The PDK used here is ASAP7 with modified .lib files: the timing, capacitance and power values were changed, while the .lef, .gds and wire RC files are unchanged. All results below are for the modified .lib, and differ from what the original PDK gives.

===== src/rtl/oven_zone_thermal.sv =====
// Multi-zone oven thermal model with settle-qualified preheat detection.
// Each zone integrates a simulated temperature on a divided tick. The zone
// heats while its heater is enabled and decays toward ambient otherwise.
// A four-state FSM asserts preheated once every zone has stayed inside the
// tolerance band for SETTLE_TICKS consecutive ticks.
//
// Ports:
//   clk           sole clock, rising edge
//   reset         synchronous, active-high
//   targetTemp    shared setpoint for all zones
//   tempInputDone setpoint valid; low forces the FSM to idle
//   heat          per-zone heater enable (bit z drives zone z)
//   currentTemp   registered zone temperatures, zone z at [z*WIDTH +: WIDTH]
//   zoneInBand    per-zone in-band flag (combinational)
//   preheated     registered, high only in the ready state
//   overTemp      high while any zone sits at MAX_TEMP
module oven_zone_thermal #(
    parameter int unsigned WIDTH        = 10,
    parameter int unsigned ZONES        = 2,
    parameter int unsigned AMBIENT      = 65,
    parameter int unsigned MAX_TEMP     = 550,
    parameter int unsigned HEAT_STEP    = 2,
    parameter int unsigned COOL_STEP    = 1,
    parameter int unsigned TOLERANCE    = 2,
    parameter int unsigned SETTLE_TICKS = 4,
    parameter int unsigned TICK_DIV     = 1
) (
    input  logic                   clk,
    input  logic                   reset,
    input  logic [WIDTH-1:0]       targetTemp,
    input  logic                   tempInputDone,
    input  logic [ZONES-1:0]       heat,
    output logic [ZONES*WIDTH-1:0] currentTemp,
    output logic [ZONES-1:0]       zoneInBand,
    output logic                   preheated,
    output logic                   overTemp
);

    localparam int unsigned TickW   = (TICK_DIV > 1) ? $clog2(TICK_DIV) : 1;
    localparam int unsigned SettleW = $clog2(SETTLE_TICKS + 1);

    localparam logic [TickW-1:0]   TickLast   = TickW'(TICK_DIV - 1);
    localparam logic [SettleW-1:0] SettleDone = SettleW'(SETTLE_TICKS);
    localparam logic [WIDTH-1:0]   Amb        = WIDTH'(AMBIENT);
    localparam logic [WIDTH-1:0]   MaxT       = WIDTH'(MAX_TEMP);
    localparam logic [WIDTH:0]     AmbW       = (WIDTH+1)'(AMBIENT);
    localparam logic [WIDTH:0]     MaxW       = (WIDTH+1)'(MAX_TEMP);
    localparam logic [WIDTH:0]     HeatW      = (WIDTH+1)'(HEAT_STEP);
    localparam logic [WIDTH:0]     CoolW      = (WIDTH+1)'(COOL_STEP);
    localparam logic [WIDTH:0]     TolW       = (WIDTH+1)'(TOLERANCE);
    localparam logic [WIDTH:0]     FloorW     = (WIDTH+1)'(AMBIENT + COOL_STEP);

    typedef enum logic [1:0] {StIdle, StRamp, StSettle, StReady} state_e;

    // Tick divider
    logic [TickW-1:0] tick_cnt_q;
    logic             tick;

    assign tick = (tick_cnt_q == TickLast);

    always_ff @(posedge clk) begin
        if (reset) begin
            tick_cnt_q <= '0;
        end else if (tick) begin
            tick_cnt_q <= '0;
        end else begin
            tick_cnt_q <= tick_cnt_q + TickW'(1);
        end
    end

    // Zone temperatures
    logic [WIDTH-1:0] temp_q [ZONES];
    logic [WIDTH-1:0] temp_d [ZONES];

    // All arithmetic at WIDTH+1 bits so neither step can wrap.
    function automatic logic [WIDTH-1:0] next_temp(input logic [WIDTH-1:0] t, input logic on);
        logic [WIDTH:0] cur;
        logic [WIDTH:0] nxt;
        cur = {1'b0, t};
        if (on) begin
            nxt = cur + HeatW;
            if (nxt > MaxW) nxt = MaxW;
            // Only reachable from a zone that somehow sits below ambient.
            if (nxt < AmbW) nxt = AmbW;
        end else if (cur <= FloorW) begin
            nxt = AmbW;
        end else begin
            nxt = cur - CoolW;
        end
        return nxt[WIDTH-1:0];
    endfunction

    always_comb begin
        for (int z = 0; z < ZONES; z++) begin
            temp_d[z] = tick ? next_temp(temp_q[z], tempInputDone & heat[z]) : temp_q[z];
        end
    end

    always_ff @(posedge clk) begin
        for (int z = 0; z < ZONES; z++) begin
            if (reset) begin
                temp_q[z] <= Amb;
            end else begin
                temp_q[z] <= temp_d[z];
            end
        end
    end

    for (genvar z = 0; z < ZONES; z++) begin : g_out
        assign currentTemp[z*WIDTH +: WIDTH] = temp_q[z];
    end

    // Band test; low bound floors at zero, high bound has a spare bit.
    logic [WIDTH:0] band_lo;
    logic [WIDTH:0] band_hi;
    logic           all_in_band;

    always_comb begin
        band_lo  = ({1'b0, targetTemp} < TolW) ? '0 : ({1'b0, targetTemp} - TolW);
        band_hi  = {1'b0, targetTemp} + TolW;
        overTemp = 1'b0;
        for (int z = 0; z < ZONES; z++) begin
            zoneInBand[z] = ({1'b0, temp_q[z]} >= band_lo) && ({1'b0, temp_q[z]} <= band_hi);
            overTemp      = overTemp | (temp_q[z] == MaxT);
        end
    end

    assign all_in_band = &zoneInBand;

    // Preheat FSM; band flags are sampled on the pre-update temperatures.
    state_e             state_q, state_d;
    logic [SettleW-1:0] settle_q, settle_d;
    logic               preheated_q;

    always_comb begin
        state_d  = state_q;
        settle_d = settle_q;
        if (!tempInputDone) begin
            state_d  = StIdle;
            settle_d = '0;
        end else begin
            unique case (state_q)
                StIdle: begin
                    state_d  = StRamp;
                    settle_d = '0;
                end
                StRamp: begin
                    if (tick && all_in_band) begin
                        settle_d = SettleW'(1);
                        state_d  = (SETTLE_TICKS == 1) ? StReady : StSettle;
                    end
                end
                StSettle: begin
                    if (tick) begin
                        if (all_in_band) begin
                            settle_d = settle_q + SettleW'(1);
                            if (settle_d == SettleDone) state_d = StReady;
                        end else begin
                            settle_d = '0;
                            state_d  = StRamp;
                        end
                    end
                end
                StReady: begin
                    if (tick && !all_in_band) begin
                        settle_d = '0;
                        state_d  = StRamp;
                    end
                end
                default: begin
                    state_d  = StIdle;
                    settle_d = '0;
                end
            endcase
        end
    end

    always_ff @(posedge clk) begin
        if (reset) begin
            state_q     <= StIdle;
            settle_q    <= '0;
            preheated_q <= 1'b0;
        end else begin
            state_q     <= state_d;
            settle_q    <= settle_d;
            preheated_q <= (state_d == StReady);
        end
    end

    assign preheated = preheated_q;

endmodule


===== config.mk =====
export PLATFORM = asap7
export DESIGN_NAME = oven_zone_thermal
export DESIGN_NICKNAME = d
export VERILOG_FILES = /design/src/rtl/oven_zone_thermal.sv
export SDC_FILE = /design/constraint.sdc
export NUM_CORES = 1
export LEC_CHECK = 0
export BUFFER_PORTS_ARGS = -buffer_cell BUFx4_ASAP7_75t_R
export CAP_MARGIN = 5
export CORE_UTILIZATION = 60
export CORNER = TC
export CTS_BUF_LIST = BUFx8_ASAP7_75t_R BUFx16f_ASAP7_75t_R
export CTS_CLUSTER_DIAMETER = 50
export DETAILED_ROUTE_END_ITERATION = 16
export MAX_ROUTING_LAYER = M5
export PLACE_DENSITY = 0.89
export SLEW_MARGIN = 25
export SYNTH_ARGS = -nofsm -noshare
export SYNTH_HDL_FRONTEND = slang
export SYNTH_SLANG_ARGS = --single-unit
export TC_NLDM_LIB_FILES = /design/modified/asap7sc7p5t_AO_RVT_TT_nldm_211120.lib /design/modified/asap7sc7p5t_INVBUF_RVT_TT_nldm_220122.lib /design/modified/asap7sc7p5t_OA_RVT_TT_nldm_211120.lib /design/modified/asap7sc7p5t_SIMPLE_RVT_TT_nldm_211120.lib /design/modified/asap7sc7p5t_SEQ_RVT_TT_nldm_220123.lib

===== constraint.sdc =====
# times in ps, capacitances in fF
create_clock -name clk -period 740 [get_ports clk]
set_input_delay 37 -clock clk [delete_from_list [all_inputs] [get_ports clk]]
set_output_delay 37 -clock clk [all_outputs]
set_load 2 [all_outputs]

===== asap7_excerpts/config.mk =====
# From asap7/config.mk (excerpt)
# The design's config.mk overrides what is set with ?=.
export DONT_USE_CELLS          = *x1p*_ASAP7* *xp*_ASAP7*
export DONT_USE_CELLS          += SDF* ICG*
export IO_PLACER_H             ?= M4
export IO_PLACER_V             ?= M5
export PLACE_DENSITY ?= 0.60
export MIN_ROUTING_LAYER       ?= M2
export MIN_CLK_ROUTING_LAYER   ?= M4
export MAX_ROUTING_LAYER       ?= M7

===== asap7_excerpts/tech.lef =====
# From asap7/lef/asap7_tech_1x_201209.lef (excerpt)
LAYER M2
  TYPE ROUTING ;
  DIRECTION HORIZONTAL ;
  WIDTH 0.018 ;
  PITCH 0.045 0.036 ;
END M2
LAYER M3
  TYPE ROUTING ;
  DIRECTION VERTICAL ;
  PITCH 0.036 ;
  WIDTH 0.018 ;
END M3
LAYER M4
  TYPE ROUTING ;
  DIRECTION HORIZONTAL ;
  PITCH 0.048 ;
  WIDTH 0.024 ;
END M4
LAYER M5
  TYPE ROUTING ;
  DIRECTION VERTICAL ;
  PITCH 0.048 ;
  WIDTH 0.024 ;
END M5
LAYER M6
  TYPE ROUTING ;
  DIRECTION HORIZONTAL ;
  PITCH 0.064 ;
  WIDTH 0.032 ;
END M6
LAYER M7
  TYPE ROUTING ;
  DIRECTION VERTICAL ;
  PITCH 0.064 ;
  WIDTH 0.032 ;
  TYPE ROUTING ;
  DIRECTION VERTICAL ;
END M7
# From asap7/lef/asap7sc7p5t_28_R_1x_220121a.lef (excerpt)
SITE asap7sc7p5t
  CLASS CORE ;
  SIZE 0.054 BY 0.270 ;
END asap7sc7p5t

===== asap7_excerpts/setRC.tcl =====
# From asap7/setRC.tcl (excerpt)
# kohm/um and fF/um, for estimates until the routed wires are extracted.
set_layer_rc -layer M2 -resistance 4.62311E-02 -capacitance 1.84542E-01
set_layer_rc -layer M3 -resistance 3.63251E-02 -capacitance 1.53955E-01
set_layer_rc -layer M4 -resistance 2.03083E-02 -capacitance 1.89434E-01
set_layer_rc -layer M5 -resistance 1.93005E-02 -capacitance 1.71593E-01
set_layer_rc -layer M6 -resistance 1.18619E-02 -capacitance 1.76146E-01
set_layer_rc -layer M7 -resistance 1.25311E-02 -capacitance 1.47030E-01
set_wire_rc -signal -resistance 3.23151E-02 -capacitance 1.73323E-01
set_wire_rc -clock -resistance 5.13971E-02 -capacitance 1.44549E-01

===== asap7_excerpts/modified/cells.lib =====
/* modified .lib (not the original values) */
/* An excerpt, not the whole library; the values are the modified ones that the flow read. It holds,
   for a selection of cell families, the type with the most instances after synthesis of run 1. Some
   cells of the worst setup path after layout of run 1 are included. Delay tables are given for some
   arcs of that path, cut to the rows and columns near its slews and loads. Where several tables fit
   an arc's edges, the slowest sets its delay; tables that set no delay on this path are left out.
   The other tables are samples, cut to their first index points. All files have the units and
   conditions of the first. Everything else is left out. */
/* /design/modified/asap7sc7p5t_AO_RVT_TT_nldm_211120.lib (modified) */
library (asap7sc7p5t_AO_RVT_TT_nldm_211120) {
  delay_model : table_lookup;
  capacitive_load_unit (1,ff);
  leakage_power_unit : "1pW";
  time_unit : "1ps";
  voltage_unit : "1V";
  input_threshold_pct_fall : 50;
  input_threshold_pct_rise : 50;
  nom_voltage : 0.7;
  output_threshold_pct_fall : 50;
  output_threshold_pct_rise : 50;
  slew_lower_threshold_pct_fall : 10;
  slew_lower_threshold_pct_rise : 10;
  slew_upper_threshold_pct_fall : 90;
  slew_upper_threshold_pct_rise : 90;
  lu_table_template (delay_template_7x7_x1) {
    variable_1 : input_net_transition;
    variable_2 : total_output_net_capacitance;
  }
  power_lut_template (power_template_7x7_x1) {
    variable_1 : input_transition_time;
    variable_2 : total_output_net_capacitance;
  }
  cell (AO21x1_ASAP7_75t_R) {
    area : 0.08748;
    leakage_power () {
      value : 55.8132;
    }
    pin (Y) {
      direction : output;
      function : "(A1 * A2) + (B)";
      internal_power () {
        related_pin : "B";
        when : "(!A1 * !A2)";
        rise_power (power_template_7x7_x1) {
          index_1 ("5, 10");
          index_2 ("0.72, 1.44");
          values ( \
            "0.128361, 0.13351", \
            "0.123078, 0.127936" \
          );
        }
      }
    }
    pin (A1) {
      direction : input;
      capacitance : 0.66167;
      rise_capacitance : 0.66167;
      fall_capacitance : 0.6515;
    }
    pin (A2) {
      direction : input;
      capacitance : 0.678324;
      rise_capacitance : 0.678324;
      fall_capacitance : 0.677836;
    }
    pin (B) {
      direction : input;
      capacitance : 0.679177;
      rise_capacitance : 0.671767;
      fall_capacitance : 0.679177;
    }
  }
  cell (AO221x2_ASAP7_75t_R) {
    area : 0.16038;
    pin (Y) {
      direction : output;
      function : "(A1 * A2) + (B1 * B2) + (C)";
      timing () {
        related_pin : "B1";
        timing_sense : positive_unate;
        timing_type : combinational;
        when : "(A1 * !A2 * B2 * !C)";
        cell_fall (delay_template_7x7_x1) {
          index_1 ("10, 20");
          index_2 ("2.88, 5.76");
          values ( \
            "42.4013, 49.5901", \
            "45.3173, 52.5288" \
          );
        }
      }
    }
    pin (A1) {
      direction : input;
      capacitance : 0.560906;
      rise_capacitance : 0.552632;
      fall_capacitance : 0.560906;
    }
    pin (A2) {
      direction : input;
      capacitance : 0.520189;
      rise_capacitance : 0.517823;
      fall_capacitance : 0.520189;
    }
    pin (B1) {
      direction : input;
      capacitance : 0.615895;
      rise_capacitance : 0.61567;
      fall_capacitance : 0.615895;
    }
    pin (B2) {
      direction : input;
      capacitance : 0.576812;
      rise_capacitance : 0.576812;
      fall_capacitance : 0.570254;
    }
    pin (C) {
      direction : input;
      capacitance : 0.572727;
      rise_capacitance : 0.564901;
      fall_capacitance : 0.572727;
    }
  }
}
/* /design/modified/asap7sc7p5t_INVBUF_RVT_TT_nldm_220122.lib (modified) */
library (asap7sc7p5t_INVBUF_RVT_TT_nldm_211120) {
  lu_table_template (delay_template_7x7_x1) {
    variable_1 : input_net_transition;
    variable_2 : total_output_net_capacitance;
  }
  cell (BUFx2_ASAP7_75t_R) {
    area : 0.0729;
    leakage_power () {
      value : 98.2267;
    }
    pin (Y) {
      direction : output;
      function : "A";
      timing () {
        related_pin : "A";
        timing_sense : positive_unate;
        timing_type : combinational;
        cell_rise (delay_template_7x7_x1) {
          index_1 ("5, 10");
          index_2 ("1.44, 2.88");
          values ( \
            "24.6803, 29.5124", \
            "27.271, 32.0016" \
          );
        }
      }
    }
    pin (A) {
      direction : input;
      capacitance : 0.673192;
      rise_capacitance : 0.673192;
      fall_capacitance : 0.67313;
    }
  }
  cell (INVx1_ASAP7_75t_R) {
    area : 0.04374;
    leakage_power () {
      value : 45.0197;
    }
    pin (Y) {
      direction : output;
      function : "!A";
    }
    pin (A) {
      direction : input;
      capacitance : 0.700519;
      rise_capacitance : 0.700519;
      fall_capacitance : 0.700201;
    }
  }
  cell (INVx2_ASAP7_75t_R) {
    area : 0.05832;
    pin (Y) {
      direction : output;
      function : "!A";
      timing () {
        related_pin : "A";
        timing_sense : negative_unate;
        timing_type : combinational;
        cell_fall (delay_template_7x7_x1) {
          index_1 ("80, 160");
          index_2 ("1.44, 2.88, 5.76");
          values ( \
            "25.8099, 35.9626, 51.2456", \
            "33.2729, 47.3156, 68.1507" \
          );
        }
      }
    }
    pin (A) {
      direction : input;
      capacitance : 1.34788;
      rise_capacitance : 1.34788;
      fall_capacitance : 1.34652;
    }
  }
}
/* /design/modified/asap7sc7p5t_OA_RVT_TT_nldm_211120.lib (modified) */
library (asap7sc7p5t_OA_RVT_TT_nldm_211120) {
  lu_table_template (delay_template_7x7_x1) {
    variable_1 : input_net_transition;
    variable_2 : total_output_net_capacitance;
  }
  cell (OA211x2_ASAP7_75t_R) {
    area : 0.11664;
    pin (Y) {
      direction : output;
      function : "(A1 * B * C) + (A2 * B * C)";
      timing () {
        related_pin : "C";
        timing_sense : positive_unate;
        timing_type : combinational;
        when : "(A1 * A2 * B)";
        cell_fall (delay_template_7x7_x1) {
          index_1 ("10, 20, 40, 80");
          index_2 ("1.44, 2.88, 5.76");
          values ( \
            "72.2716, 79.8984, 91.9414", \
            "78.7345, 86.353, 98.3401", \
            "93.0774, 100.685, 112.745", \
            "119.851, 127.582, 139.664" \
          );
        }
      }
    }
    pin (A1) {
      direction : input;
      capacitance : 0.639401;
      rise_capacitance : 0.632891;
      fall_capacitance : 0.639401;
    }
    pin (A2) {
      direction : input;
      capacitance : 0.677149;
      rise_capacitance : 0.676813;
      fall_capacitance : 0.677149;
    }
    pin (B) {
      direction : input;
      capacitance : 0.515894;
      rise_capacitance : 0.515894;
      fall_capacitance : 0.507689;
    }
    pin (C) {
      direction : input;
      capacitance : 0.529835;
      rise_capacitance : 0.529835;
      fall_capacitance : 0.518571;
    }
  }
  cell (OA21x2_ASAP7_75t_R) {
    area : 0.10206;
    leakage_power () {
      value : 149.37;
    }
    pin (Y) {
      direction : output;
      function : "(A1 * B) + (A2 * B)";
    }
    pin (A1) {
      direction : input;
      capacitance : 0.726636;
      rise_capacitance : 0.71676;
      fall_capacitance : 0.726636;
    }
    pin (A2) {
      direction : input;
      capacitance : 0.766207;
      rise_capacitance : 0.76494;
      fall_capacitance : 0.766207;
    }
    pin (B) {
      direction : input;
      capacitance : 0.750177;
      rise_capacitance : 0.750177;
      fall_capacitance : 0.740295;
    }
  }
  cell (OAI21x1_ASAP7_75t_R) {
    area : 0.11664;
    pin (Y) {
      direction : output;
      function : "(!A1 * !A2) + (!B)";
      timing () {
        related_pin : "A1";
        timing_sense : negative_unate;
        timing_type : combinational;
        cell_rise (delay_template_7x7_x1) {
          index_1 ("20, 40, 80");
          index_2 ("0.72, 1.44");
          values ( \
            "28.041, 33.703", \
            "36.4521, 43.9254", \
            "47.9494, 57.775" \
          );
        }
      }
    }
    pin (A1) {
      direction : input;
      capacitance : 1.45724;
      rise_capacitance : 1.45724;
      fall_capacitance : 1.43714;
    }
    pin (A2) {
      direction : input;
      capacitance : 1.24777;
      rise_capacitance : 1.24777;
      fall_capacitance : 1.24767;
    }
    pin (B) {
      direction : input;
      capacitance : 1.6384;
      rise_capacitance : 1.6356;
      fall_capacitance : 1.6384;
    }
  }
}
/* /design/modified/asap7sc7p5t_SIMPLE_RVT_TT_nldm_211120.lib (modified) */
library (asap7sc7p5t_SIMPLE_RVT_TT_nldm_211120) {
  lu_table_template (delay_template_7x7_x1) {
    variable_1 : input_net_transition;
    variable_2 : total_output_net_capacitance;
  }
  power_lut_template (power_template_7x7_x1) {
    variable_1 : input_transition_time;
    variable_2 : total_output_net_capacitance;
  }
  cell (AND3x1_ASAP7_75t_R) {
    area : 0.08748;
    leakage_power () {
      value : 61.4636;
    }
    pin (Y) {
      direction : output;
      function : "(A * B * C)";
      timing () {
        related_pin : "A";
        timing_sense : positive_unate;
        timing_type : combinational;
        cell_rise (delay_template_7x7_x1) {
          index_1 ("5, 10, 20");
          index_2 ("0.72, 1.44, 2.88");
          values ( \
            "33.5119, 39.299, 49.1959", \
            "35.4945, 41.3539, 51.1372", \
            "39.8796, 45.5706, 55.4503" \
          );
        }
      }
    }
    pin (A) {
      direction : input;
      capacitance : 0.707706;
      rise_capacitance : 0.706922;
      fall_capacitance : 0.707706;
    }
    pin (B) {
      direction : input;
      capacitance : 0.663618;
      rise_capacitance : 0.663618;
      fall_capacitance : 0.649321;
    }
    pin (C) {
      direction : input;
      capacitance : 0.662748;
      rise_capacitance : 0.662748;
      fall_capacitance : 0.647132;
    }
  }
  cell (MAJx2_ASAP7_75t_R) {
    area : 0.13122;
    leakage_power () {
      value : 104.22;
    }
    pin (Y) {
      direction : output;
      function : "(A * B) + (A * C) + (B * C)";
      timing () {
        related_pin : "A";
        timing_sense : positive_unate;
        timing_type : combinational;
        cell_rise (delay_template_7x7_x1) {
          index_1 ("5, 10");
          index_2 ("1.44, 2.88, 5.76");
          values ( \
            "23.7691, 27.9868, 35.1482", \
            "25.3871, 29.5964, 36.7575" \
          );
        }
      }
    }
    pin (A) {
      direction : input;
      capacitance : 0.669332;
      rise_capacitance : 0.668924;
      fall_capacitance : 0.669332;
    }
    pin (B) {
      direction : input;
      capacitance : 1.26304;
      rise_capacitance : 1.25302;
      fall_capacitance : 1.26304;
    }
    pin (C) {
      direction : input;
      capacitance : 1.07409;
      rise_capacitance : 1.07409;
      fall_capacitance : 1.07316;
    }
  }
  cell (NAND2x1_ASAP7_75t_R) {
    area : 0.08748;
    leakage_power () {
      value : 57.4784;
    }
    pin (Y) {
      direction : output;
      function : "(!A) + (!B)";
      timing () {
        related_pin : "A";
        timing_sense : negative_unate;
        timing_type : combinational;
        cell_rise (delay_template_7x7_x1) {
          index_1 ("5, 10, 20");
          index_2 ("0.72, 1.44, 2.88");
          values ( \
            "17.5373, 22.5468, 32.3175", \
            "20.4363, 25.6103, 35.3484", \
            "26.6187, 31.6951, 41.5539" \
          );
        }
      }
    }
    pin (A) {
      direction : input;
      capacitance : 0.990183;
      rise_capacitance : 0.990183;
      fall_capacitance : 0.953971;
    }
    pin (B) {
      direction : input;
      capacitance : 0.990331;
      rise_capacitance : 0.988843;
      fall_capacitance : 0.990331;
    }
  }
  cell (NOR2x1_ASAP7_75t_R) {
    area : 0.08748;
    leakage_power () {
      value : 48.4171;
    }
    pin (Y) {
      direction : output;
      function : "(!A * !B)";
      timing () {
        related_pin : "A";
        timing_sense : negative_unate;
        timing_type : combinational;
        cell_rise (delay_template_7x7_x1) {
          index_1 ("5, 10, 20");
          index_2 ("0.72, 1.44, 2.88");
          values ( \
            "10.0658, 13.1087, 19.1032", \
            "11.6966, 14.7635, 20.7891", \
            "14.2857, 17.6984, 23.7564" \
          );
        }
      }
    }
    pin (A) {
      direction : input;
      capacitance : 0.931265;
      rise_capacitance : 0.896281;
      fall_capacitance : 0.931265;
    }
    pin (B) {
      direction : input;
      capacitance : 0.945977;
      rise_capacitance : 0.945977;
      fall_capacitance : 0.94368;
    }
  }
  cell (OR3x1_ASAP7_75t_R) {
    area : 0.08748;
    leakage_power () {
      value : 75.0777;
    }
    pin (Y) {
      direction : output;
      function : "(A) + (B) + (C)";
      timing () {
        related_pin : "C";
        timing_sense : positive_unate;
        timing_type : combinational;
        cell_fall (delay_template_7x7_x1) {
          index_1 ("20, 40, 80");
          index_2 ("1.44, 2.88");
          values ( \
            "37.8822, 44.3411", \
            "41.9406, 48.4442", \
            "47.8644, 54.5938" \
          );
        }
      }
    }
    pin (A) {
      direction : input;
      capacitance : 0.538273;
      rise_capacitance : 0.538273;
      fall_capacitance : 0.536365;
    }
    pin (B) {
      direction : input;
      capacitance : 0.503286;
      rise_capacitance : 0.492986;
      fall_capacitance : 0.503286;
    }
    pin (C) {
      direction : input;
      capacitance : 0.503547;
      rise_capacitance : 0.492285;
      fall_capacitance : 0.503547;
    }
  }
  cell (TIELOx1_ASAP7_75t_R) {
    area : 0.04374;
    leakage_power () {
      value : 0.860907;
    }
    pin (L) {
      direction : output;
      function : "0";
    }
  }
  cell (XNOR2x1_ASAP7_75t_R) {
    area : 0.17496;
    pin (Y) {
      direction : output;
      function : "(A * B) + (!A * !B)";
      timing () {
        related_pin : "B";
        timing_sense : positive_unate;
        timing_type : combinational;
        when : "A";
        cell_fall (delay_template_7x7_x1) {
          index_1 ("10, 20, 40");
          index_2 ("0.72, 1.44");
          values ( \
            "22.2443, 25.0523", \
            "26.3274, 29.1399", \
            "33.0551, 35.9195" \
          );
        }
      }
    }
    pin (A) {
      direction : input;
      capacitance : 1.3828;
      rise_capacitance : 1.35259;
      fall_capacitance : 1.3828;
    }
    pin (B) {
      direction : input;
      capacitance : 1.37988;
      rise_capacitance : 1.36995;
      fall_capacitance : 1.37988;
    }
  }
  cell (XNOR2x2_ASAP7_75t_R) {
    area : 0.16038;
    leakage_power () {
      value : 106.442;
    }
    pin (Y) {
      direction : output;
      function : "(A * B) + (!A * !B)";
      internal_power () {
        related_pin : "B";
        when : "!A";
        rise_power (power_template_7x7_x1) {
          index_1 ("5, 10");
          index_2 ("1.44, 2.88, 5.76");
          values ( \
            "0.572938, 0.582109, 0.59112", \
            "0.568306, 0.577097, 0.585778" \
          );
        }
      }
    }
    pin (A) {
      direction : input;
      capacitance : 0.885116;
      rise_capacitance : 0.881238;
      fall_capacitance : 0.885116;
    }
    pin (B) {
      direction : input;
      capacitance : 0.855717;
      rise_capacitance : 0.855717;
      fall_capacitance : 0.760551;
    }
  }
}
/* /design/modified/asap7sc7p5t_SEQ_RVT_TT_nldm_220123.lib (modified) */
library (asap7sc7p5t_SEQ_RVT_TT_nldm_220123) {
  lu_table_template (delay_template_7x7) {
    variable_1 : input_net_transition;
    variable_2 : total_output_net_capacitance;
  }
  power_lut_template (passive_power_template_7x1) {
    variable_1 : input_transition_time;
  }
  cell (DFFHQNx1_ASAP7_75t_R) {
    area : 0.2916;
    leakage_power () {
      value : 218.25;
    }
    pin (QN) {
      direction : output;
      function : "IQN";
      timing () {
        related_pin : "CLK";
        timing_sense : non_unate;
        timing_type : rising_edge;
        cell_rise (delay_template_7x7) {
          index_1 ("20, 40");
          index_2 ("5.76, 11.52");
          values ( \
            "95.1521, 123.986", \
            "101.745, 130.596" \
          );
        }
      }
    }
    pin (CLK) {
      direction : input;
      capacitance : 0.574431;
      rise_capacitance : 0.574105;
      fall_capacitance : 0.574431;
      internal_power () {
        when : "(!D * !QN)";
        fall_power (passive_power_template_7x1) {
          index_1 ("5, 10");
          values ( \
            "0.56236, 0.558997" \
          );
        }
      }
    }
    pin (D) {
      direction : input;
      capacitance : 0.676175;
      rise_capacitance : 0.676175;
      fall_capacitance : 0.672404;
    }
    ff (IQN,IQNN) {
      clocked_on : "CLK";
      next_state : "!D";
    }
  }
}

# results with the modified .lib
======== After elaboration in Yosys (flattened, before gate mapping) ========
Memories as Yosys holds them, arrays and structs flattened.
Cells that the tools add are included.
storage, ports and cells
  bits in registers ....................... 7
  RAM bits ................................ 20
  memories ................................ 1
cells by class
  muxes and demuxes ....................... 30
  equal/unequal tests ..................... 10
  reduce and logical (&&, ||, !) cells .... 10
  bitwise logic cells ..................... 7
  $lt $le $gt $ge ......................... 11
  $add $sub $neg .......................... 8
memory list
  name    depth  bits a word  rd ports  clocked after Yosys merged registers in  wr ports  RTL line  RTL
  temp_q  2      10           2         0                                        2         72        logic [WIDTH-1:0] temp_q [ZONES];
operators with widths
  cell                                                             count
  2-to-1 mux 10 bit                                                10
  2-to-1 mux 11 bit                                                5
  adder 10 x 2 -> 11 bit, second input constant                    3
  >= comparator 10 x 11 -> 1 bit                                   2
  greater-than comparator 11 x 10 -> 1 bit, second input constant  2
  less-or-equal comparator 10 x 11 -> 1 bit                        2
  < comparator 11 x 7 -> 1 bit, second input constant              2
  == test 10 bit, second input constant                            2
  less-or-equal comparator 10 x 7 -> 1 bit, second input constant  2
  subtractor 10 x 1 -> 10 bit, second input constant               2
  2-to-1 mux 2 bit                                                 6
  2-to-1 mux 3 bit                                                 4
  one-hot mux 3 bit (4 select lines)                               1
  subtractor 10 x 2 -> 11 bit, second input constant               1
  < comparator 10 x 2 -> 1 bit, second input constant              1
  one-hot mux 2 bit (4 select lines)                               1
  == test 2 bit, second input constant                             3
  != test 2 bit, second input constant                             3
  logical AND 1 bit                                                4
  OR reduction 2 bit                                               2
  adder 3 x 1 -> 3 bit, second input constant                      1
  == test 3 bit, second input constant                             1
  2-to-1 mux 1 bit                                                 3
  OR 1 bit                                                         3
  other kinds (8)                                                  10

======== Logic depth before layout (Yosys ltp) ========
Gate-level depths: netlist of run 1.
  depth in word-level cells ............... 11
  depth in mapped cells ................... 12
  gate-level depth less buffers ........... 10

======== Least setup slack after synthesis of run 1 ========
OpenSTA, ideal clock, no wires.
  kind .................................... flip-flop to flip-flop
  start ................................... memory temp_q[0][7]
  end ..................................... register settle_q[1]
  period minus slack after synthesis ...... 627.1 ps
  arrival ................................. 605.7 ps
  required time ........................... 718.7 ps
  buffers on the path ..................... 0
  slack ................................... 112.9 ps
  stages on the path, launching flop included .. 11
  cell sequence ........................... DFFHQNx1 INVx1 OA211x2 OR3x1 OA211x2 OR3x1 OA211x2 OR4x2 XNOR2x1 AO221x2 OAI21x1
RTL lines
  element                 RTL line  RTL
  start: declaration      72
  end signal: assignment  185       settle_q <= settle_d;
  end: declaration        132       logic [SettleW-1:0] settle_q, settle_d;

======== Cells and area after synthesis of run 1, for the excerpt's cell types ========
cells by type
  cell type                      count  total area (um^2)
  INVx1                          46     2.012
  AO21x1                         40     3.499
  XNOR2x2                        35     5.613
  AND3x1                         32     2.799
  OA21x2                         29     2.960
  BUFx2                          29     2.114
  DFFHQNx1                       27     7.873
  OR3x1                          27     2.362
  OA211x2                        24     2.799
  NOR2x1                         22     1.925
  NAND2x1                        21     1.837
  OAI21x1                        11     1.283
  MAJx2                          7      0.919
  XNOR2x1                        1      0.175
  AO221x2                        1      0.160
  INVx2                          1      0.058
  TIELOx1                        1      0.044
  types not in the excerpt (32)  143    18.356
  all cells                      497    56.789

======== Worst setup path after layout of run 1, arc by arc ========
Extracted parasitics: loads include the wires, and delays are computed at the effective capacitance, not at the whole load.
launch
  kind .................................... flip-flop to flip-flop
  launch clock arrival .................... 70.5 ps
arc by arc
  cell type  timing arc  transitions  input wire delay (ps)  input slew (ps)  load (fF)  cell delay (ps)  arrival at the output (ps)
  DFFHQNx1   CLK->QN     rise->rise   0.0                    28.6             6.34       100.7            171.1
  INVx2      A->Y        rise->fall   0.5                    82.3             2.20       31.3             203.0
  OA211x2    C->Y        fall->fall   0.1                    37.8             0.61       87.1             290.1
  OR3x1      C->Y        fall->fall   0.0                    23.6             2.23       42.0             332.2
  OA211x2    C->Y        fall->fall   0.2                    25.0             1.22       81.1             413.5
  OR3x1      A->Y        fall->fall   0.1                    27.6             0.57       33.8             447.4
  OA211x2    C->Y        fall->fall   0.0                    12.0             1.94       76.1             523.5
  OR4x2      A->Y        fall->fall   0.2                    32.2             5.45       63.2             586.9
  XNOR2x1    B->Y        fall->fall   0.8                    35.6             0.79       31.8             619.6
  AO221x2    B1->Y       fall->fall   0.1                    19.6             3.22       45.9             665.6
  OAI21x1    A1->Y       fall->rise   0.3                    25.5             0.90       31.8             697.7
end of the path
  arrival ................................. 697.8 ps
  required time ........................... 795.8 ps
  slack ................................... 98.0 ps

# results with the modified .lib
==> out/qor.csv, run 1 <==
metric,value,unit
cts.sinks,27,
die_area,137.5,um2
cpMostUsedCell,OA211x2,
cts_tree,done,
cts_max_path_buffers,2,
postSynthNetCount,512,
clkTransAtPathRegs,30,ps
regArea,7.873,um2
ys_seq_area_share,13.86,%
worstSkewPairLatency,71,ps
worstMarginPinSlew,171.1,ps
root_buffer,BUFx8,
p_switching,60.27,uW
worstSetupEndpointType,flip-flop,
drtIter0Drc,210,
grt_use_total,14.66,%
synthFlopType,DFFHQNx1,
worstPathArrival,698,ps
synth.largest_area_cell,DFFHQNx1,
drive_above_1_share,39.33,%
p_per_area,2502,nW/um2
nFillCells,477,
hold_viol_final,0,
synthTopCellsByArea,"DFFHQNx1, XNOR2x2, AO21x1",
async_flop_share,0,%
gp_congestion,0.6608,
yosys_warnings,1,
die_y,11.73,um
path_buf_inv,1,
wl_per_cell,2.246,um
clkPwrFrac,17.7,%
initial_utilization,62.17,%
place_inst,577,
ios,39,
grt_pass1_vias,4238,
coreArea,91.34,um2
multi_input_area,43.19,um2
worstSetupPathType,reg2reg,
critical_path.max_fanout,6,
tns,0,ps
timing.fmax,1.558,GHz
cts_resized,0,
grt_pass1_wl,2050,um
antennaDiodeCount,0,
period_share,86.76,%
grt_setup_unrepaired,false,
num_vias,4868,
p_comb_share,48.2,%
port_buffers,38,
yosys-top-cells-count,"INVx1, AO21x1, XNOR2x2",
path_cells,INVx2 > OA211x2 > OR3x1 > OA211x2 > OR3x1 > OA211x2 > OR4x2 > XNOR2x1 > AO221x2 > OAI21x1,
p_int,91.80,uW
cp.required,796,ps
dpl.hpwl,993.7,um
slew_headroom,46.53,%
skew,3.632,ps
post_synth_num_cell_types,49,
layout.nets,527,
yosysMostFrequentCell,INVx1,
ant_nets,0,
overflow,0,
finalMaxSlewViolations,0,
synth.avg_cell_area,0.1143,um2
switching_share,39.62,%
areaGrowthSynthToFinish,7.061,%
yosys.area.top_type_share,13.86,%
p_seq_share,34.1,%
stdcell_count,581,
routed_wl,1305,um
h-tree-depth,1,
viasPerCell,8.379,
syn-cell-area,56.79,um2
drv_cap,0,
syn_inst,497,
cpPeakStageDelay,101,ps
cp-start-kind,flip-flop,
critPathTopFamily,compound AO/OA/AOI/OAI gates,
numCtsBuffers,3,
die_w,11.73,um
ir_worst_vdd,1.321,mV
drc,0,
cpMaxStageDelayCell,DFFHQNx1,
p_leak,37.15,nW
yosys_register_bits,27,
finalSetupViolCount,0,
period_needed,642.0,ps
post-cts-setup-buffers,0,
status,"finished, final reports clean",
cts_hold_buf,0,
rows,35,
first_pass_iters,4,
holdCritPathClass,in2reg,
grt_max_degree,35,
metrics by stage:
| stage | util, % | worst slack (ps) | hold slack [ps] | total power [mW] | cell area, um2 |
|---|---|---|---|---|---|
| floorplan | - | 112.9 | 32.71 | 0.1156 | 56.79 |
| global placement | 65.94 | 86.85 | 96.60 | 0.1250 | 60.23 |
| detailed placement | 65.94 | 76.86 | 97.16 | 0.1259 | 60.23 |
| CTS | 66.56 | 103.3 | 16.36 | 0.1514 | 60.80 |
| global route | 66.56 | 82.72 | 16.60 | 0.1558 | 60.80 |
| finish | 66.56 | 97.98 | 15.39 | 0.1521 | 60.80 |
worst paths after layout:
check,startpoint,to,slack (ps),cells past startpoint
worst max-delay path,temp_q[0][8],settle_q[1],98,10
worst min-delay path,reset,temp_q[0][1],15,2
worst max register to register,temp_q[0][8],settle_q[1],98,10
worst min register to register,settle_q[2],settle_q[2],98,2
power by group through the flow:
stage	Sequential, mW	Clock (mW)	Combinational (mW)
final	0.0519	0.0270	0.0732
after global routing	0.0520	0.0280	0.0757
after CTS	0.0517	0.0271	0.0726
after detailed placement	0.0535	0	0.0724
after global placement	0.0534	0	0.0716
after floorplan	0.0483	0	0.0673
layout by cell type (no fill, tap or decap), drive strengths merged, types with 2 or more instances in the layout:
master | netlist | layout
INV | 47 | 48
OA211 | 24 | 24
AO221 | 10 | 10
AND5 | 5 | 5
MAJ | 7 | 7
BUF | 41 | 54
XOR2 | 4 | 4
AO211 | 2 | 2
AOI211 | 13 | 13
AND2 | 17 | 17
OAI22 | 4 | 4
NOR2 | 22 | 22
NOR3 | 4 | 4
OR4 | 13 | 13
AND4 | 12 | 12
OA31 | 3 | 3
NAND2 | 21 | 21
OR2 | 14 | 14
OR3 | 27 | 27
DFFHQN | 27 | 27
OAI21 | 11 | 11
OA21 | 29 | 29
NAND3 | 2 | 2
XNOR2 | 36 | 36
AND3 | 32 | 32
AO21 | 40 | 40
AOI21 | 8 | 8
OR5 | 5 | 5
AO32 | 7 | 7
AO22 | 4 | 4
registers in the layout, indices dropped and copies added (netlist names):
name        flops
preheated       1
settle_q        3
state_q         2
temp_q         20
tick_cnt_q      1
layer usage:
metal / GRT usage (%) / wire (um) / up-vias
M7: - / 0 / -
M6: - / 0 / 0
M5: 1.187 / 22 / 0
M4: 1.969 / 161 / 31
M3: 24.05 / 657 / 402
M2: 26.70 / 464 / 2603
M1: - / - / 1832
cells by family (layout without fill, tap and decap cells):
group	count (synthesis)	after routing	share of synthesized area, %
adders and majority gates	7	7	1.617
xor gates and xnor gates	40	40	11.32
and+or+nand+nor	174	174	29.40
DFF	27	27	13.86
buffers and inverters	88	102	10.01
other	1	1	0.07702
AOI/OAI and AO/OA	160	160	33.71
worst register-to-register path, stage by stage (launching register included):
cell and delay (ps):
DFFHQNx1 101, INVx2 32, OA211x2 87, OR3x1 42, OA211x2 81, OR3x1 34, OA211x2 76, OR4x2 63
XNOR2x1 33, AO221x2 46, OAI21x1 32
cell type report:
cell class,instances,area share [%]
multi-input cells,381,71.03
flip-flops and latches,27,12.95
repair buffers,51,8.249
inverters,47,3.405
well taps,70,3.357
clock buffers,3,0.8633
clock inverters,1,0.07194
tie cells,1,0.07194
(Power assumes the default switching activity.)
==> run 2, diff against run 1 <==
- CTS_BUF_LIST: BUFx8_ASAP7_75t_R BUFx16f_ASAP7_75t_R -> unset
# results with the modified .lib
==> out/qor.csv, run 2 (same netlist as run 1, synthesis figures left out) <==
metric,value,unit
status,"finished, final reports clean",
cp-start-kind,flip-flop,
die_w,11.73,um
num_vias,4813,
period_needed,658.8,ps
numCtsBuffers,3,
routed_wl,1304,um
drv_cap,0,
layout.nets,528,
cts.sinks,27,
initial_utilization,62.17,%
rows,35,
holdCritPathClass,in2reg,
post-cts-setup-buffers,0,
skew,7.959,ps
wl_per_cell,2.241,um
worstSetupEndpointType,output port,
cts_max_path_buffers,2,
worstMarginPinSlew,169.1,ps
cp.required,703,ps
regMostFlops,temp_q,
grt_use_total,14.62,%
finalMaxSlewViolations,0,
final_common_cell,INVx1,
die_y,11.73,um
critical_path.max_fanout,11,
grt_pass1_vias,4225,
areaGrowthSynthToFinish,6.701,%
dpl.hpwl,993.7,um
drtIter0Drc,211,
grt_max_degree,35,
largest_reg_flops,20,
gp_congestion,0.6608,
m3WireLength,658,um
die_area,137.5,um2
cts_tree,done,
post-place-ws,76.86,ps
port_buffers,38,
first_pass_iters,4,
clkTransAtPathRegs,77,ps
setup_ws,81.20,ps
coreArea,91.34,um2
tns,0,ps
overflow,0,
grt_setup_unrepaired,false,
ios,39,
clkPwrFrac,13.6,%
switching_share,41.30,%
wl_m4,160,um
h-tree-depth,1,
nFillCells,474,
slew_headroom,47.16,%
p_switching,59.90,uW
most-common-layout-cells,"INVx1, AO21x1, BUFx4",
p_seq_share,35.8,%
largestRegisters,"temp_q (20), settle_q (3), state_q (2)",
grt_pass1_wl,2040,um
worstPathArrival,622,ps
design_area,60.59,um2
finalSetupViolCount,0,
root_buffer,BUFx2,
fin_total_pwr,145.0,uW
p_comb_share,50.5,%
hold_viol_final,0,
drive_above_1_share,39.65,%
worstSetupPathType,reg2out,
p_int,85.09,uW
period_share,89.03,%
hold_ws,17.05,ps
antennaDiodeCount,0,
placed_area,60.23,um2
p_per_area,2393,nW/um2
ant_nets,0,
viasPerCell,8.270,
worstSkewPairLatency,84,ps
timing.fmax,1.518,GHz
ir_worst_vdd,1.045,mV
drt-m2-wl,461,um
drc,0,
p_leak,36.85,nW
run 2: changes by cell type in the layout (fill, tap and decap cells not counted):
cell and change:
BUFx2 +5, BUFx8 -3, INVx1 -1
run 2: cell type report:
class	instances	area, um2	share of cell area, %
tap	70	2.041	3.369
clock buffer	4	0.2916	0.4812
sequential	27	7.873	12.99
timing repair buffer	52	5.088	8.397
tie	1	0.04374	0.07218
multi-input combinational	381	43.19	71.27
inverter	47	2.070	3.417
run 2: routing by layer:
| layer | track usage (%) | part of all wire [%] |
|---|---|---|
| M7 | - | 0 |
| M6 | - | 0 |
| M5 | 1.278 | 1.8 |
| M4 | 2.087 | 12 |
| M3 | 23.98 | 50 |
| M2 | 26.44 | 35 |
run 2: power by group through the flow:
stage,Sequential (mW),Clock (mW),Combinational (mW)
detailed placement,0.0535,0,0.0724
finish,0.0520,0.0198,0.0733
global placement,0.0534,0,0.0716
global route,0.0521,0.0206,0.0758
CTS,0.0518,0.0198,0.0727
floorplan,0.0483,0,0.0673
run 2: worst paths after layout:
path / depth (start not counted) / to / slack (ps) / start
worst max-delay path: 7 / zoneInBand[0] / 81 / temp_q[0][1]
worst min-delay path: 3 / temp_q[0][1] / 17 / reset
worst min register to register: 2 / settle_q[2] / 96 / settle_q[2]
worst max register to register: 9 / settle_q[1] / 87 / temp_q[1][4]
run 2: worst max-delay path: stages, from the launching register on:
cell and delay [ps]:
DFFHQNx1 130, INVx1 57, OA211x2 108, OA211x2 72, NAND3x1 39, OA211x2 68, NOR2x1 19, BUFx4 43
run 2: per-stage QoR:
stage | instances | utilization [%]
finish | 582 | 66.34
global route | 582 | 66.34
CTS | 582 | 66.34
detailed placement | 577 | 65.94
global placement | 577 | 65.94
floorplan | 497 | -
run 2: timing repair:
action                    4_1_cts  5_1_grt
hold buffers                    1        0
gates resized for setup         0        0
hold endpoints to repair       11        0
==> run 3, diff against run 2 <==
- PLACE_DENSITY: 0.89 -> 0.9
# results with the modified .lib
==> out/qor.csv, run 3 (same netlist as run 1, synthesis figures left out) <==
metric,value,unit
status,"finished, final reports clean",
p_per_area,2449,nW/um2
most-common-layout-cells,"INVx1, AO21x1, BUFx4",
viasPerCell,8.244,
stdcell_count,582,
die_area,137.5,um2
hold_viol_final,0,
largestRegisters,"temp_q (20), settle_q (3), state_q (2)",
critical_path.max_fanout,11,
cts.sinks,27,
regMostFlops,temp_q,
path_cells,INVx1 > OA211x2 > OA211x2 > NAND3x1 > OA211x2 > NOR2x1 > BUFx4,
path_buf_inv,2,
wl_m4,149,um
die_w,11.73,um
fin_total_pwr,148.7,uW
numCtsBuffers,3,
finalMaxSlewViolations,0,
worstSkewPairLatency,85,ps
areaGrowthSynthToFinish,6.932,%
cts_max_path_buffers,2,
h-tree-depth,1,
worstSetupPathType,reg2out,
overflow,0,
die_y,11.73,um
cpPeakStageDelay,131,ps
cts_tree,done,
place_inst,577,
worstMarginPinSlew,174.0,ps
gp_congestion,0.6784,
nFillCells,444,
dpl.hpwl,970,um
grt_pass1_wl,2057,um
cpMaxStageDelayCell,DFFHQNx1,
hold_ws,16.69,ps
finalSetupViolCount,0,
routed_wl,1267,um
grt_use_total,14.53,%
drive_above_1_share,39.65,%
cpMostUsedCell,OA211x2,
drt-m2-wl,452,um
antennaDiodeCount,0,
period_share,90.25,%
ant_nets,0,
final_common_cell,INVx1,
largest_reg_flops,20,
grt_max_degree,36,
skew,9.122,ps
port_buffers,38,
m3WireLength,638,um
design_area,60.73,um2
worstSetupEndpointType,output port,
timing.fmax,1.497,GHz
ir_worst_vdd,1.089,mV
critPathTopFamily,compound AO/OA/AOI/OAI gates,
grt_pass1_vias,4277,
layout.nets,528,
tns,0,ps
worstPathArrival,631,ps
coreArea,91.34,um2
holdCritPathClass,in2reg,
cts_resized,0,
ios,39,
wl_per_cell,2.177,um
slew_headroom,45.61,%
grt_setup_unrepaired,false,
drc,0,
drv_cap,0,
cp.required,703,ps
root_buffer,BUFx2,
first_pass_iters,4,
p_leak,37.03,nW
rows,35,
cp-start-kind,flip-flop,
clkTransAtPathRegs,78,ps
initial_utilization,62.17,%
drtIter0Drc,102,
num_vias,4798,
placed_area,60.23,um2
period_needed,667.9,ps
==> run 3: cell types whose count changed in the layout (fill, tap and decap cells not counted) <==
cell / change
BUFx2: -1
BUFx10: +1
==> run 3: through the flow <==
| step | utilization (%) | setup WS [ps] |
|---|---|---|
| 2_1_floorplan | - | 112.9 |
| 3_3_place_gp | 65.94 | 87.81 |
| 3_5_place_dp | 65.94 | 78.77 |
| 4_1_cts | 66.48 | 80.12 |
| 5_1_grt | 66.48 | 59.65 |
| 6_report | 66.48 | 72.15 |
==> run 3: worst min-delay path, delay by kind of cell <==
| family | cells | cell delay [ps] |
|---|---|---|
| AOI/OAI and AO/OA | 1 | 21 |
| buffers and inverters | 2 | 72 |
==> run 3: final timing paths <==
path	to	slack, ps	cells after the start	start
min	temp_q[0][2]	17	3	reset
max reg2reg	settle_q[1]	90	10	temp_q[1][3]
min reg2reg	settle_q[2]	96	2	settle_q[2]
max	zoneInBand[0]	72	7	temp_q[0][1]
==> run 3: repair_timing <==
action / in CTS / in global routing
setup endpoints to repair: 0 / 0
hold buffers: 1 / 0
hold endpoints to repair: 11 / 0
setup buffers: 0 / 0
==> run 3: power by group <==
part | internal, mW | switching [mW]
logic | 0.0361 | 0.0374
clock network | 0.00767 | 0.0160
registers | 0.0447 | 0.00678
==> run 3: area by class of cell <==
class                      count  area, um2  area share, %
tie                            1    0.04374        0.07203
timing repair buffer          52      5.088          8.379
multi-input combinational    381      43.19          71.12
sequential                    27      7.873          12.97
tap                           70      2.041          3.361
inverter                      47      2.070          3.409
clock buffer                   4     0.4228         0.6963
==> run 3: metal layers <==
layer	GRT usage [%]	share of wire, %
M2	26.54	36
M3	23.49	50
M4	2.058	12
M5	1.491	2.1
M6	-	0
M7	-	0
